## config.mk

```make
export PLATFORM = ihp-sg13g2
export DESIGN_NAME = operand_fetch_flat
export DESIGN_NICKNAME = d
export VERILOG_FILES = /design/src/rtl/operand_fetch_if.sv /design/src/rtl/operand_fetch.sv /design/src/flat_wrapper.sv
export SDC_FILE = /design/constraint.sdc
export NUM_CORES = 1
export LEC_CHECK = 0
export BUFFER_PORTS_ARGS = -buffer_cell sg13g2_buf_2
export CAP_MARGIN = 5
export CORE_MARGIN = 25
export CORE_UTILIZATION = 49
export CTS_CLUSTER_SIZE = 6
export DETAILED_ROUTE_END_ITERATION = 6
export PLACE_DENSITY_LB_ADDON = 0.08
export SYNTH_ARGS = -nofsm -noshare
export SYNTH_HDL_FRONTEND = slang
export SYNTH_SLANG_ARGS = --single-unit
```

## constraint.sdc

```tcl
create_clock -name clk -period 0.9 [get_ports clk]
set_input_delay 0.18 -clock clk [delete_from_list [all_inputs] [get_ports clk]]
set_output_delay 0.18 -clock clk [all_outputs]
set_load 0.01 [all_outputs]
```

## src/rtl/operand_fetch_if.sv

```systemverilog
// Operand-fetch bundle: decoded request in, regfile read port, snooped writeback, operands out.
// Latency: none (wiring only).
// Backpressure: req_valid/req_ready on the request side, out_valid/out_ready on the operand side.
interface operand_fetch_if #(
   parameter int DATA_WIDTH = 16,
   parameter int ADDR_W     = 3
);
   // decoded request
   logic                  req_valid;
   logic                  req_ready;
   logic [ADDR_W-1:0]     req_rn;
   logic [ADDR_W-1:0]     req_rm;
   logic [1:0]            req_shift;
   logic [1:0]            req_op;
   // regfile read port (combinational read)
   logic [ADDR_W-1:0]     readnum;
   logic [DATA_WIDTH-1:0] rf_rdata;
   // regfile write port, snooped
   logic                  wb_write;
   logic [ADDR_W-1:0]     wb_writenum;
   logic [DATA_WIDTH-1:0] wb_data;
   // operands to execute
   logic                  out_valid;
   logic                  out_ready;
   logic [DATA_WIDTH-1:0] out_a;
   logic [DATA_WIDTH-1:0] out_b;
   logic [1:0]            out_op;

   // decoder / regfile / execute side
   modport master (
      output req_valid, req_rn, req_rm, req_shift, req_op,
      input  req_ready,
      input  readnum,
      output rf_rdata,
      output wb_write, wb_writenum, wb_data,
      input  out_valid, out_a, out_b, out_op,
      output out_ready
   );

   // operand-fetch stage side
   modport slave (
      input  req_valid, req_rn, req_rm, req_shift, req_op,
      output req_ready,
      output readnum,
      input  rf_rdata,
      input  wb_write, wb_writenum, wb_data,
      output out_valid, out_a, out_b, out_op,
      input  out_ready
   );
endinterface

```

## src/rtl/operand_fetch.sv

```systemverilog
// Operand fetch: reads A=R[rn] then B=shift(R[rm]) through one regfile port, presents both downstream.
// Latency: out_valid rises on the 3rd edge counting the accepting edge; one op per 4 cycles at best.
// Backpressure: req_ready only in IDLE; HOLD keeps operands stable until out_ready.
// Option: OPFETCH_BYPASS_EN forwards a same-cycle regfile write to the register being read.
module operand_fetch #(
   parameter int DATA_WIDTH = 16,
   parameter int ADDR_W     = 3
) (
   input  logic           clk,
   input  logic           rst_n,
   operand_fetch_if.slave fetch
);

   typedef enum logic [1:0] {IDLE, READ_A, READ_B, HOLD} state_t;

   state_t                state_q, state_d;
   logic [ADDR_W-1:0]     rn_q, rm_q;
   logic [1:0]            shift_q, op_q;
   logic [DATA_WIDTH-1:0] a_tmp_q;
   logic [DATA_WIDTH-1:0] out_a_q, out_b_q;
   logic [1:0]            out_op_q;
   logic [ADDR_W-1:0]     readnum_c;
   logic                  req_ready_c, out_valid_c;
   logic [DATA_WIDTH-1:0] fetch_data;

   // Width-preserving single-bit shift applied to operand B; nothing is carried out.
   function automatic logic [DATA_WIDTH-1:0] shift1(input logic [DATA_WIDTH-1:0] v,
                                                    input logic [1:0] s);
      logic [DATA_WIDTH-1:0] r;
      case (s)
         2'b01:   r = v << 1;
         2'b10:   r = v >> 1;
         2'b11:   r = {v[DATA_WIDTH-1], v[DATA_WIDTH-1:1]};
         default: r = v;
      endcase
      return r;
   endfunction

`ifdef OPFETCH_BYPASS_EN
   logic bypass_hit;
   // A write landing on the register being read this cycle wins over the stale read data.
   assign bypass_hit = fetch.wb_write && (fetch.wb_writenum == readnum_c) &&
                       ((state_q == READ_A) || (state_q == READ_B));
   assign fetch_data = bypass_hit ? fetch.wb_data : fetch.rf_rdata;
`else
   // Without forwarding the regfile's pre-write value is taken; the write port is not observed.
   assign fetch_data = fetch.rf_rdata;
   logic unused_wb;
   assign unused_wb = ^{fetch.wb_write, fetch.wb_writenum, fetch.wb_data};
`endif

   // State register.
   always_ff @(posedge clk or negedge rst_n) begin
      if (!rst_n) state_q <= IDLE;
      else        state_q <= state_d;
   end

   // Next state and per-state handshake / read-port outputs.
   always_comb begin
      state_d     = state_q;
      req_ready_c = 1'b0;
      out_valid_c = 1'b0;
      readnum_c   = '0;
      case (state_q)
         IDLE: begin
            req_ready_c = 1'b1;
            if (fetch.req_valid) state_d = READ_A;
         end
         READ_A: begin
            readnum_c = rn_q;
            state_d   = READ_B;
         end
         READ_B: begin
            readnum_c = rm_q;
            state_d   = HOLD;
         end
         HOLD: begin
            out_valid_c = 1'b1;
            if (fetch.out_ready) state_d = IDLE;
         end
         default: state_d = IDLE;
      endcase
   end

   // Request capture, A staging, and a single update of all outputs when B lands, so the
   // previous operands stay visible until the new set is complete.
   always_ff @(posedge clk or negedge rst_n) begin
      if (!rst_n) begin
         rn_q     <= '0;
         rm_q     <= '0;
         shift_q  <= '0;
         op_q     <= '0;
         a_tmp_q  <= '0;
         out_a_q  <= '0;
         out_b_q  <= '0;
         out_op_q <= '0;
      end else begin
         if (state_q == IDLE && fetch.req_valid) begin
            rn_q    <= fetch.req_rn;
            rm_q    <= fetch.req_rm;
            shift_q <= fetch.req_shift;
            op_q    <= fetch.req_op;
         end
         if (state_q == READ_A) a_tmp_q <= fetch_data;
         if (state_q == READ_B) begin
            out_a_q  <= a_tmp_q;
            out_b_q  <= shift1(fetch_data, shift_q);
            out_op_q <= op_q;
         end
      end
   end

   assign fetch.req_ready = req_ready_c;
   assign fetch.readnum   = readnum_c;
   assign fetch.out_valid = out_valid_c;
   assign fetch.out_a     = out_a_q;
   assign fetch.out_b     = out_b_q;
   assign fetch.out_op    = out_op_q;

endmodule

```

## src/flat_wrapper.sv

```systemverilog
// flat-port wrapper written by rule: the top's interface ports become plain ports
module operand_fetch_flat 
#(
   parameter int DATA_WIDTH = 16,
   parameter int ADDR_W     = 3
)
  (clk, rst_n, fetch_req_valid, fetch_req_rn, fetch_req_rm, fetch_req_shift, fetch_req_op, fetch_req_ready, fetch_readnum, fetch_rf_rdata, fetch_wb_write, fetch_wb_writenum, fetch_wb_data, fetch_out_valid, fetch_out_a, fetch_out_b, fetch_out_op, fetch_out_ready);
  operand_fetch_if #(.DATA_WIDTH(DATA_WIDTH), .ADDR_W(ADDR_W)) fetch_i ();
  input  logic clk;
  input  logic rst_n;
  input wire logic [$bits(fetch_i.req_valid)-1:0] fetch_req_valid;
  input wire logic [$bits(fetch_i.req_rn)-1:0] fetch_req_rn;
  input wire logic [$bits(fetch_i.req_rm)-1:0] fetch_req_rm;
  input wire logic [$bits(fetch_i.req_shift)-1:0] fetch_req_shift;
  input wire logic [$bits(fetch_i.req_op)-1:0] fetch_req_op;
  output wire logic [$bits(fetch_i.req_ready)-1:0] fetch_req_ready;
  output wire logic [$bits(fetch_i.readnum)-1:0] fetch_readnum;
  input wire logic [$bits(fetch_i.rf_rdata)-1:0] fetch_rf_rdata;
  input wire logic [$bits(fetch_i.wb_write)-1:0] fetch_wb_write;
  input wire logic [$bits(fetch_i.wb_writenum)-1:0] fetch_wb_writenum;
  input wire logic [$bits(fetch_i.wb_data)-1:0] fetch_wb_data;
  output wire logic [$bits(fetch_i.out_valid)-1:0] fetch_out_valid;
  output wire logic [$bits(fetch_i.out_a)-1:0] fetch_out_a;
  output wire logic [$bits(fetch_i.out_b)-1:0] fetch_out_b;
  output wire logic [$bits(fetch_i.out_op)-1:0] fetch_out_op;
  input wire logic [$bits(fetch_i.out_ready)-1:0] fetch_out_ready;
  assign fetch_i.req_valid = fetch_req_valid;
  assign fetch_i.req_rn = fetch_req_rn;
  assign fetch_i.req_rm = fetch_req_rm;
  assign fetch_i.req_shift = fetch_req_shift;
  assign fetch_i.req_op = fetch_req_op;
  assign fetch_req_ready = fetch_i.req_ready;
  assign fetch_readnum = fetch_i.readnum;
  assign fetch_i.rf_rdata = fetch_rf_rdata;
  assign fetch_i.wb_write = fetch_wb_write;
  assign fetch_i.wb_writenum = fetch_wb_writenum;
  assign fetch_i.wb_data = fetch_wb_data;
  assign fetch_out_valid = fetch_i.out_valid;
  assign fetch_out_a = fetch_i.out_a;
  assign fetch_out_b = fetch_i.out_b;
  assign fetch_out_op = fetch_i.out_op;
  assign fetch_i.out_ready = fetch_out_ready;
  operand_fetch #(.DATA_WIDTH(DATA_WIDTH), .ADDR_W(ADDR_W)) u_core (.clk(clk), .rst_n(rst_n), .fetch(fetch_i));
endmodule
```

==> impl_metrics.csv, run 1 <==
group,metric,value,unit
worst_setup_path,reg2reg_depth,4,
worst_setup_path,crit_family,"flip-flops",
global_route,grt_pass1_wl,14100,um
sta,rsz0062_at_grt,"true",
sta,layout_worst_path_cycle_share,1.21,
placed_design,pre_cts_ws,0.00497,ns
floorplan,dieArea,0.0224,sq mm
clock_tree,cts_root_buffer,"buf_4",
hold_path,hold_class,"in2reg",
synth,synth_cell_types,20,
route,dr.pass1.iters,4,
synth,syn_nets,251,
route,wl_per_cell,29.3,um
finish,final_cells,316,
clock_tree,clk_path_buf_depth,2,
worst_setup_path,worstSetupEndpointType,"output pin",
worst_setup_path,rr_startpoint,"u_core.state_q[1]",
floorplan,rows,25,
synth,ys_seq_area_frac,0.625,
floorplan,die_h,150,um
worst_setup_path,cp.arrival,0.91,ns
hold_path,hold_end,"u_core.rn_q[1]",
worst_setup_path,crit_type,"reg2out",
finish,fillers,439,
clock_tree,clock_sinks,62,
worst_setup_path,reg2reg_to,"u_core.fetch.out_a[6]",
clock_tree,clkTransAtPathRegs,0.03,ns
floorplan,start_util,0.520,
synth,netlist_instances,201,
finish,area_growth,27.1,%
global_route,track_usage,0.0603,
route,via_per_inst,5.90,
synth,ys_warn_count,1,
outcome,outcome,"finished, violations left",
synth,synth-seq-cells,62,
finish,fin_nets,366,
hold_path,whs_path_depth,2,
global_route,antenna_found_initial,0,
placed_design,dpl.cell_count,289,
route,ant_nets,0,
sta,max-slew-margin-rel,0.924,
synth,synth.top_cells.by_area,"dfrbpq_1 (63%), mux2_1 (16%), a22oi_1 (7.1%), a21oi_1 (2.6%), buf_8 (2.4%)",
global_route,grt_pass1_vias,2095,
global_route,grt_max_degree,17,
synth,synth.largest_area_cell,"dfrbpq_1",
floorplan,die_w,150,um
clock_tree,cts_buffers,17,
sta,setup_viol,29,
worst_setup_path,path_cells,"nor2b_2 > a22oi_1 > inv_1 > buf_2",
finish,drive_above_1_share,0.380,
power,pwr_density_cell,1930,mW/mm^2
route,drt-total-wl,9250,um
job,cap_violations,0,
floorplan,coreArea,0.00934,sq mm
sta,fanout_violations,1,
synth,syn_avg_cell_area,24.2,sq um
sta,final.setup_skew,0.00322,ns
finish,antenna_cells,0,
worst_setup_path,startpoint,"u_core.state_q[1]",
clock_tree,cts_tree,"built",
outcome,violations,"max-fanout violations, negative setup slack",
synth,synth_top_cell_area_share,0.625,
placed_design,io_buffers,68,
power,peakVddDrop,13000,uV
floorplan,tap-cell-count,0,
placed_design,gp_congestion,0.520,
finish,seq_area,0.00304,sq mm
synth,synth_area,0.00486,sq mm
clock_tree,clock_latency,0.33,ns
worst_setup_path,critical_path.startpoint_type,"flip-flop",
route,drtIter0Drc,94,
worst_setup_path,crit_slowest_cell,"dfrbpq_2",
worst_setup_path,worstPathRequired,0.72,ns
global_route,grt_overflow,0,
sta,tightestPinTransition,0.191,ns
worst_setup_path,path_buf_inv,2,
sta,finalHoldViolCount,0,
sta,maxSlewViolCount,0,
hold_path,hp-start,"fetch_req_rn[1]",
worst_setup_path,worstPathMaxFanout,4,
sta,max_freq,921,MHz
worst_setup_path,slowest_delay,0.20,ns
floorplan,ios,89,
route,num_vias,1864,
clock_tree,htree_levels,4,
power,p_leak,251,nW
sta,layout_min_cycle_time,1.09,ns
route,route.detailed.drc,0,
finish,final_util,0.661,
worst_setup_path,regToRegSetupSlack,-0.02,ns
placed_design,place_hpwl,7080,um
sta,setup_slack,-0.186,ns
finish,multi_input_area,0.00149,sq mm
[stage by stage]
step                setup TNS [ns]  power [mW]  instance area, sq um  hold WS (ns)
floorplan                        0        8.49                  4860         0.255
global placement           -0.0547        9.59                  5600         0.276
detailed placement               0        9.65                  5600         0.283
CTS                          -1.07        11.9                  6090        0.0272
global route                 -3.35        12.6                  6180       0.00623
finish                       -1.15        11.9                  6180        0.0426
[synth_stat cells, drive strengths merged]
master,number
mux2,45
nor2,4
dfrbpq,62
nor2b,3
inv,17
nand2b,3
o21ai,2
a22oi,32
and2,1
a221oi,1
a21oi,15
nand2,3
buf,13
[flip-flops by register name (all words and copies together), names as in the netlist]
signal	flops
u_core.a_tmp_q	16
u_core.fetch.out_a	16
u_core.fetch.out_b	16
u_core.fetch.out_op	2
u_core.op_q	2
u_core.rm_q	3
u_core.rn_q	3
u_core.shift_q	2
u_core.state_q	2
[metal layers]
metal	wire length, um	up-vias	global-route usage
Metal1	-	1003	-
Metal2	4640	828	0.142
Metal3	4490	31	0.103
Metal4	99	2	0
Metal5	17	-	0
[logic make-up (layout without fill, tap and decap cells)]
| kind of cell | count (synthesis) | in the layout | share of synthesized area |
|---|---|---|---|
| compound gates | 50 | 50 | 0.107 |
| buf+inv | 30 | 145 | 0.0725 |
| flops | 62 | 62 | 0.625 |
| mux | 45 | 45 | 0.168 |
| simple gates | 14 | 14 | 0.0265 |
[cells in the final DEF, fill, tap and decap left out, types with 3 or more instances in the layout]
| cell | synthesis | routed |
|---|---|---|
| a21oi_1 | 14 | 14 |
| a22oi_1 | 32 | 32 |
| buf_1 | 0 | 17 |
| buf_2 | 1 | 75 |
| buf_4 | 6 | 6 |
| buf_8 | 5 | 27 |
| dfrbpq_1 | 62 | 60 |
| inv_1 | 17 | 19 |
| mux2_1 | 44 | 44 |
| nor2b_2 | 2 | 3 |
[area by class of cell]
type / instances / share of cell area
clock inverters: 2 / 0.00176
multi-input cells: 109 / 0.241
clock buffers: 17 / 0.0635
repair buffers: 109 / 0.187
flip-flops and latches: 62 / 0.492
inverters: 17 / 0.0150
[how the worst max path moves through the flow]
stage                                 end  slack, ns  cells past startpoint
floorplan                fetch_readnum[0]       0.08                      4
global placement    u_core.fetch.out_a[9]      -0.02                      3
detailed placement  u_core.fetch.out_a[9]      0.005                      3
CTS                      fetch_readnum[1]      -0.20                      4
global route             fetch_readnum[0]      -0.26                      4
finish                   fetch_readnum[1]      -0.19                      4
[power by group]
part | internal (mW) | switching, mW | total, mW
Clock | 1.34 | 0.738 | 2.08
Sequential | 5.68 | 0.450 | 6.13
Combinational | 2.14 | 1.58 | 3.73
Total | 9.16 | 2.77 | 11.9
[worst register-to-register path, stage by stage (launching register included)]
cell and delay (ns):
dfrbpq_2 0.20, nor2b_2 0.15, buf_1 0.17, buf_8 0.13, mux2_1 0.16
[what timing repair did]
action | 4_1_cts | 5_1_grt
hold endpoints to repair | 1 | 0
pin swaps | 3 | 2
setup buffers | 6 | 3
resized for setup | 8 | 13
setup endpoints to repair | 11 | 58
hold buffers | 1 | 0
(Power assumes the default switching activity.)
==> run 2: changes to the inputs <==
--- a/config.mk
+++ b/config.mk
@@ -5,7 +5,7 @@
 export SDC_FILE = /design/constraint.sdc
 export NUM_CORES = 1
 export LEC_CHECK = 0
-export BUFFER_PORTS_ARGS = -buffer_cell sg13g2_buf_2
+export BUFFER_PORTS_ARGS = -buffer_cell sg13g2_buf_4
 export CAP_MARGIN = 5
 export CORE_MARGIN = 25
 export CORE_UTILIZATION = 49
==> run 2 against run 1 <==
- the run still ends with max-fanout violations, negative setup slack unresolved
- largest cell class unchanged
- clock skew decreased by 0.0012 ns
- via count is 1.6% lower
- sequential power up 0.7%
- non-clock buffer count fell by 3
- count of clock-buffer cells in the layout did not move
- maximum frequency is 1.3% lower
- worst hold slack got worse by 0.00071 ns
- critical endpoint is now fetch_readnum[2]
- first-iteration DRC count decreased by 17%
==> impl_metrics.csv, run 2 (same netlist as run 1, synthesis figures left out) <==
group,metric,value,unit
worst_setup_path,reg2reg_to,"u_core.fetch.out_a[1]",
power,p_leak,245,nW
sta,fin_hold_ws,0.0419,ns
clock_tree,htree_levels,4,
global_route,grt_pass1_wl,14000,um
finish,final_util,0.692,
worst_setup_path,rr_startpoint,"u_core.state_q[1]",
route,wl_per_cell,29.0,um
clock_tree,cts_root_buffer,"buf_4",
finish,drive_above_1_share,0.380,
job,cap_violations,0,
finish,final_common_cell,"buf_4",
route,drtIter0Drc,78,
route,route.detailed.drc,0,
sta,finalHoldViolCount,0,
finish,final_cell_mix,"buf_4 (77), dfrbpq_1 (60), mux2_1 (44), a22oi_1 (32), buf_8 (22)",
floorplan,tap-cell-count,0,
sta,max_freq,909,MHz
route,drt-total-wl,9090,um
global_route,track_usage,0.0595,
power,peakVddDrop,32600,uV
sta,maxSlewViolCount,0,
sta,fin_setup_tns,-0.762,ns
worst_setup_path,regToRegSetupSlack,0.01,ns
sta,setup_viol,5,
finish,fin_nets,363,
sta,max-slew-margin-rel,0.925,
sta,tightestPinTransition,0.188,ns
placed_design,pre_cts_ws,0.00622,ns
route,num_vias,1835,
sta,layout_worst_path_cycle_share,1.22,
clock_tree,clkTransAtPathRegs,0.03,ns
placed_design,place_hpwl,7150,um
worst_setup_path,worstSetupEndpoint,"fetch_readnum[2]",
floorplan,die_h,150,um
floorplan,rows,25,
worst_setup_path,worstPathRequired,0.72,ns
worst_setup_path,worstSetupEndpointType,"output pin",
route,ant_nets,0,
clock_tree,cts_tree,"built",
worst_setup_path,cp.arrival,0.92,ns
clock_tree,clock_sinks,62,
placed_design,gp_congestion,0.518,
sta,final.setup_skew,0.00200,ns
global_route,grt_max_degree,17,
global_route,grt_overflow,0,
clock_tree,clock_latency,0.33,ns
worst_setup_path,reg2reg_depth,5,
finish,area_growth,33.0,%
route,via_per_inst,5.86,
route,dr.pass1.iters,4,
outcome,outcome,"finished, violations left",
sta,layout_min_cycle_time,1.10,ns
global_route,antenna_found_initial,0,
sta,fanout_violations,1,
sta,setup_slack,-0.200,ns
finish,antenna_cells,0,
worst_setup_path,critical_path.startpoint_type,"flip-flop",
floorplan,coreArea,0.00934,sq mm
clock_tree,cts_buffers,17,
hold_path,hold_class,"in2reg",
global_route,grt_pass1_vias,2038,
hold_path,whs_path_depth,2,
floorplan,die_w,150,um
worst_setup_path,crit_type,"reg2out",
worst_setup_path,worstPathMaxFanout,3,
power,pwr_density_cell,1890,mW/mm^2
placed_design,io_buffers,68,
power,finalPower,12.2,mW
floorplan,dieArea,0.0224,sq mm
floorplan,ios,89,
clock_tree,clk_path_buf_depth,2,
outcome,violations,"max-fanout violations, negative setup slack",
sta,rsz0062_at_grt,"true",
worst_setup_path,startpoint,"u_core.state_q[1]",
floorplan,start_util,0.520,
[run 2: cell count changes in the layout (fill, tap and decap cells not counted), sizes merged]
cell / change
buf: -3
[run 2: worst min-delay path by stage]
stage,startpoint,end,slack (ns)
after floorplan,fetch_out_ready,u_core.state_q[1],0.25
after global placement,u_core.fetch.out_b[0],u_core.fetch.out_b[0],0.29
after detailed placement,u_core.fetch.out_b[1],u_core.fetch.out_b[1],0.29
after CTS,fetch_req_rn[2],u_core.rn_q[2],0.03
after global routing,fetch_req_shift[0],u_core.shift_q[0],0.01
final,fetch_req_rn[2],u_core.rn_q[2],0.04
[run 2: power by group]
part | internal, mW | switching [mW]
combinational | 2.44 | 1.53
clock | 1.34 | 0.740
sequential | 5.68 | 0.496
total | 9.46 | 2.77
[run 2: area by class of cell]
type	instances	area, sq um
multi-input combinational	109	1480
fill	398	2880
clock buffer	17	392
timing repair buffer	106	1440
sequential	62	3040
inverter	17	92.5
clock inverter	2	10.9
[run 2: timing repair]
item | CTS | global route
endpoints found under the hold margin | 1 | 0
setup buffers | 7 | 2
hold buffers | 1 | 0
pin swaps | 3 | 2
setup endpoints to repair | 8 | 43
gates resized for setup | 9 | 8
[run 2: metal layers]
layer / track usage / wire, um / up-vias
Metal3: 0.102 / 4410 / 16
Metal1: - / - / 995
Metal5: 0 / 0 / -
Metal4: 0 / 39 / 0
Metal2: 0.140 / 4630 / 824
[run 2: worst max-delay path, stage by stage (launching register included)]
cell,delay (ns)
dfrbpq_2,0.19
nor2b_2,0.11
buf_2,0.10
a22oi_1,0.07
inv_1,0.04
buf_4,0.09
[run 2: metrics by stage]
stage,std cells,area [sq um]
after CTS,315,6440
after global routing,313,6460
after floorplan,201,4860
after detailed placement,288,5930
after global placement,288,5930
final,313,6460
==> run 3: changes to the inputs <==
--- a/config.mk
+++ b/config.mk
@@ -9,6 +9,7 @@
 export CAP_MARGIN = 5
 export CORE_MARGIN = 25
 export CORE_UTILIZATION = 49
+export CTS_BUF_LIST = sg13g2_buf_8
 export CTS_CLUSTER_SIZE = 6
 export DETAILED_ROUTE_END_ITERATION = 6
 export PLACE_DENSITY_LB_ADDON = 0.08
==> run 3 against run 2 <==
- the flow still finishes with violations (max-fanout violations, negative setup slack)
- total power increased by 0.99%
- routed wire length grew 0.73%
- via count is 0.38% higher
- worst hold slack improved by 0.064 ns
- clock skew grew 0.0025 ns
- highest routed layer unchanged
- die area stayed put
- count of clock-buffer cells in the layout did not move
- utilization rose by 0.27 points
- final cell count rose by 0.32%
- largest cell class unchanged
- clock power grew 2%
==> impl_metrics.csv, run 3 (same netlist as run 1, synthesis figures left out) <==
group,metric,value,unit
hold_path,hp-start,"fetch_out_ready",
power,switching_share,0.225,
global_route,antenna_found_initial,0,
route,num_vias,1842,
power,clock_power_share,0.171,
finish,final_cell_mix,"buf_4 (76), dfrbpq_1 (59), mux2_1 (44), a22oi_1 (32), buf_8 (22)",
clock_tree,clock_sinks,62,
global_route,track_usage,0.0593,
clock_tree,htree_levels,4,
clock_tree,ctsHoldBuffers,0,
power,peakVddDrop,32600,uV
clock_tree,cts_root_buffer,"buf_8",
floorplan,tap-cell-count,0,
sta,setup_viol,3,
worst_setup_path,crit_type,"reg2out",
power,pwr_density_cell,1900,mW/mm^2
clock_tree,clock_latency,0.22,ns
sta,layout_worst_path_cycle_share,1.10,
sta,layout_min_cycle_time,0.992,ns
floorplan,coreArea,0.00934,sq mm
worst_setup_path,crit_slowest_cell,"dfrbpq_2",
sta,setup_slack,-0.0918,ns
worst_setup_path,worstSetupEndpoint,"fetch_readnum[2]",
worst_setup_path,startpoint,"u_core.state_q[1]",
route,route.detailed.drc,0,
floorplan,die_h,150,um
route,dr.pass1.iters,4,
outcome,violations,"max-fanout violations, negative setup slack",
floorplan,die_w,150,um
power,power.internal,9.57,mW
sta,max-slew-margin-rel,0.931,
placed_design,place_hpwl,7150,um
route,via_per_inst,5.87,
placed_design,gp_congestion,0.518,
route,wl_per_cell,29.1,um
sta,rsz0062_at_grt,"true",
worst_setup_path,cp.arrival,0.81,ns
worst_setup_path,worstPathMaxFanout,3,
finish,area_growth,33.5,%
floorplan,dieArea,0.0224,sq mm
clock_tree,cts_tree,"built",
worst_setup_path,slowest_delay,0.19,ns
power,p_switching,2.78,mW
finish,drive_above_1_share,0.376,
finish,antenna_cells,0,
route,ant_nets,0,
sta,final.setup_skew,0.00453,ns
clock_tree,clkTransAtPathRegs,0.03,ns
power,p_leak,241,nW
worst_setup_path,path_buf_inv,3,
global_route,grt_overflow,0,
placed_design,io_buffers,68,
worst_setup_path,regToRegSetupSlack,0.03,ns
sta,finalHoldViolCount,0,
global_route,grt_pass1_vias,2020,
power,power_frac_seq,0.500,
worst_setup_path,crit_cells,5,
sta,tightestPinTransition,0.172,ns
global_route,grt_max_degree,17,
floorplan,rows,25,
clock_tree,cts_buffers,17,
power,combPwrFrac,0.328,
route,drt-total-wl,9150,um
sta,max_freq,1010,MHz
sta,fanout_violations,1,
floorplan,ios,89,
sta,fin_hold_ws,0.106,ns
hold_path,hold_class,"in2reg",
worst_setup_path,worstSetupEndpointType,"output pin",
finish,fin_nets,364,
worst_setup_path,rr_startpoint,"u_core.state_q[1]",
sta,maxSlewViolCount,0,
clock_tree,clk_path_buf_depth,2,
worst_setup_path,path_cells,"nor2b_2 > buf_2 > a22oi_1 > inv_1 > buf_4",
worst_setup_path,crit_family,"buffers and inverters",
placed_design,pre_cts_ws,0.00622,ns
global_route,grt_pass1_wl,13900,um
worst_setup_path,critical_path.startpoint_type,"flip-flop",
outcome,outcome,"finished, violations left",
job,cap_violations,0,
worst_setup_path,reg2reg_depth,5,
worst_setup_path,reg2reg_to,"u_core.fetch.out_a[0]",
floorplan,start_util,0.520,
finish,final_common_cell,"buf_4",
worst_setup_path,worstPathRequired,0.72,ns
route,drtIter0Drc,97,
==> run 3: power groups by stage <==
stage                     registers (mW)  logic [mW]  clock network, mW
after floorplan                     6.23        2.26                  0
after global placement              6.20        3.79                  0
after detailed placement            6.22        3.84                  0
after CTS                           6.20        3.94               2.15
after global routing                6.31        4.44               2.28
final                               6.18        4.05               2.12
==> run 3: final cells by class <==
cell class,instances,area [sq um]
Clock inverter,2,10.9
Clock buffer,17,401
Inverter,17,92.5
Multi-Input combinational cell,109,1480
Sequential cell,62,3040
Timing Repair Buffer,107,1460
Fill cell,407,2860
==> run 3: repair_timing <==
item	CTS	global route
endpoints found under the setup margin	8	27
gates resized for setup	7	7
hold endpoints to repair	0	0
pin swaps	2	3
setup buffers	4	5
==> run 3: worst min-delay path by stage <==
| stage | endpoint | slack, ns | cells past startpoint |
|---|---|---|---|
| after floorplan | u_core.state_q[1] | 0.25 | 1 |
| after detailed placement | u_core.fetch.out_b[1] | 0.29 | 2 |
| after global routing | u_core.state_q[1] | 0.09 | 2 |
| after global placement | u_core.fetch.out_b[0] | 0.29 | 2 |
| after CTS | u_core.state_q[1] | 0.1 | 2 |
| final | u_core.state_q[1] | 0.11 | 2 |
==> run 3: worst reg2reg max path, delay by kind of cell (launching register included) <==
kind / cells / stage delay, ns
multiplexers: 1 / 0.15
buffers and inverters: 3 / 0.31
AND/OR/NAND/NOR: 1 / 0.11
flip-flops: 1 / 0.19
==> run 3: per-stage QoR <==
stage / power [mW] / area, sq um / utilization / setup TNS (ns) / cells
2_1_floorplan: 8.49 / 4860 / - / 0 / 201
3_3_place_gp: 9.98 / 5930 / 0.635 / 0 / 288
3_5_place_dp: 10.1 / 5930 / 0.635 / 0 / 288
4_1_cts: 12.3 / 6390 / 0.684 / -0.311 / 311
5_1_grt: 13.0 / 6490 / 0.694 / -0.962 / 314
6_report: 12.4 / 6490 / 0.694 / -0.272 / 314
==> run 3: layer usage <==
| layer | vias to the layer above | share of wire | GRT usage | wire (um) |
|---|---|---|---|---|
| Metal1 | 996 | - | - | - |
| Metal2 | 828 | 0.51 | 0.139 | 4680 |
| Metal3 | 18 | 0.48 | 0.102 | 4430 |
| Metal4 | 0 | 0.0043 | 0 | 39 |
| Metal5 | - | 0 | 0 | 0 |
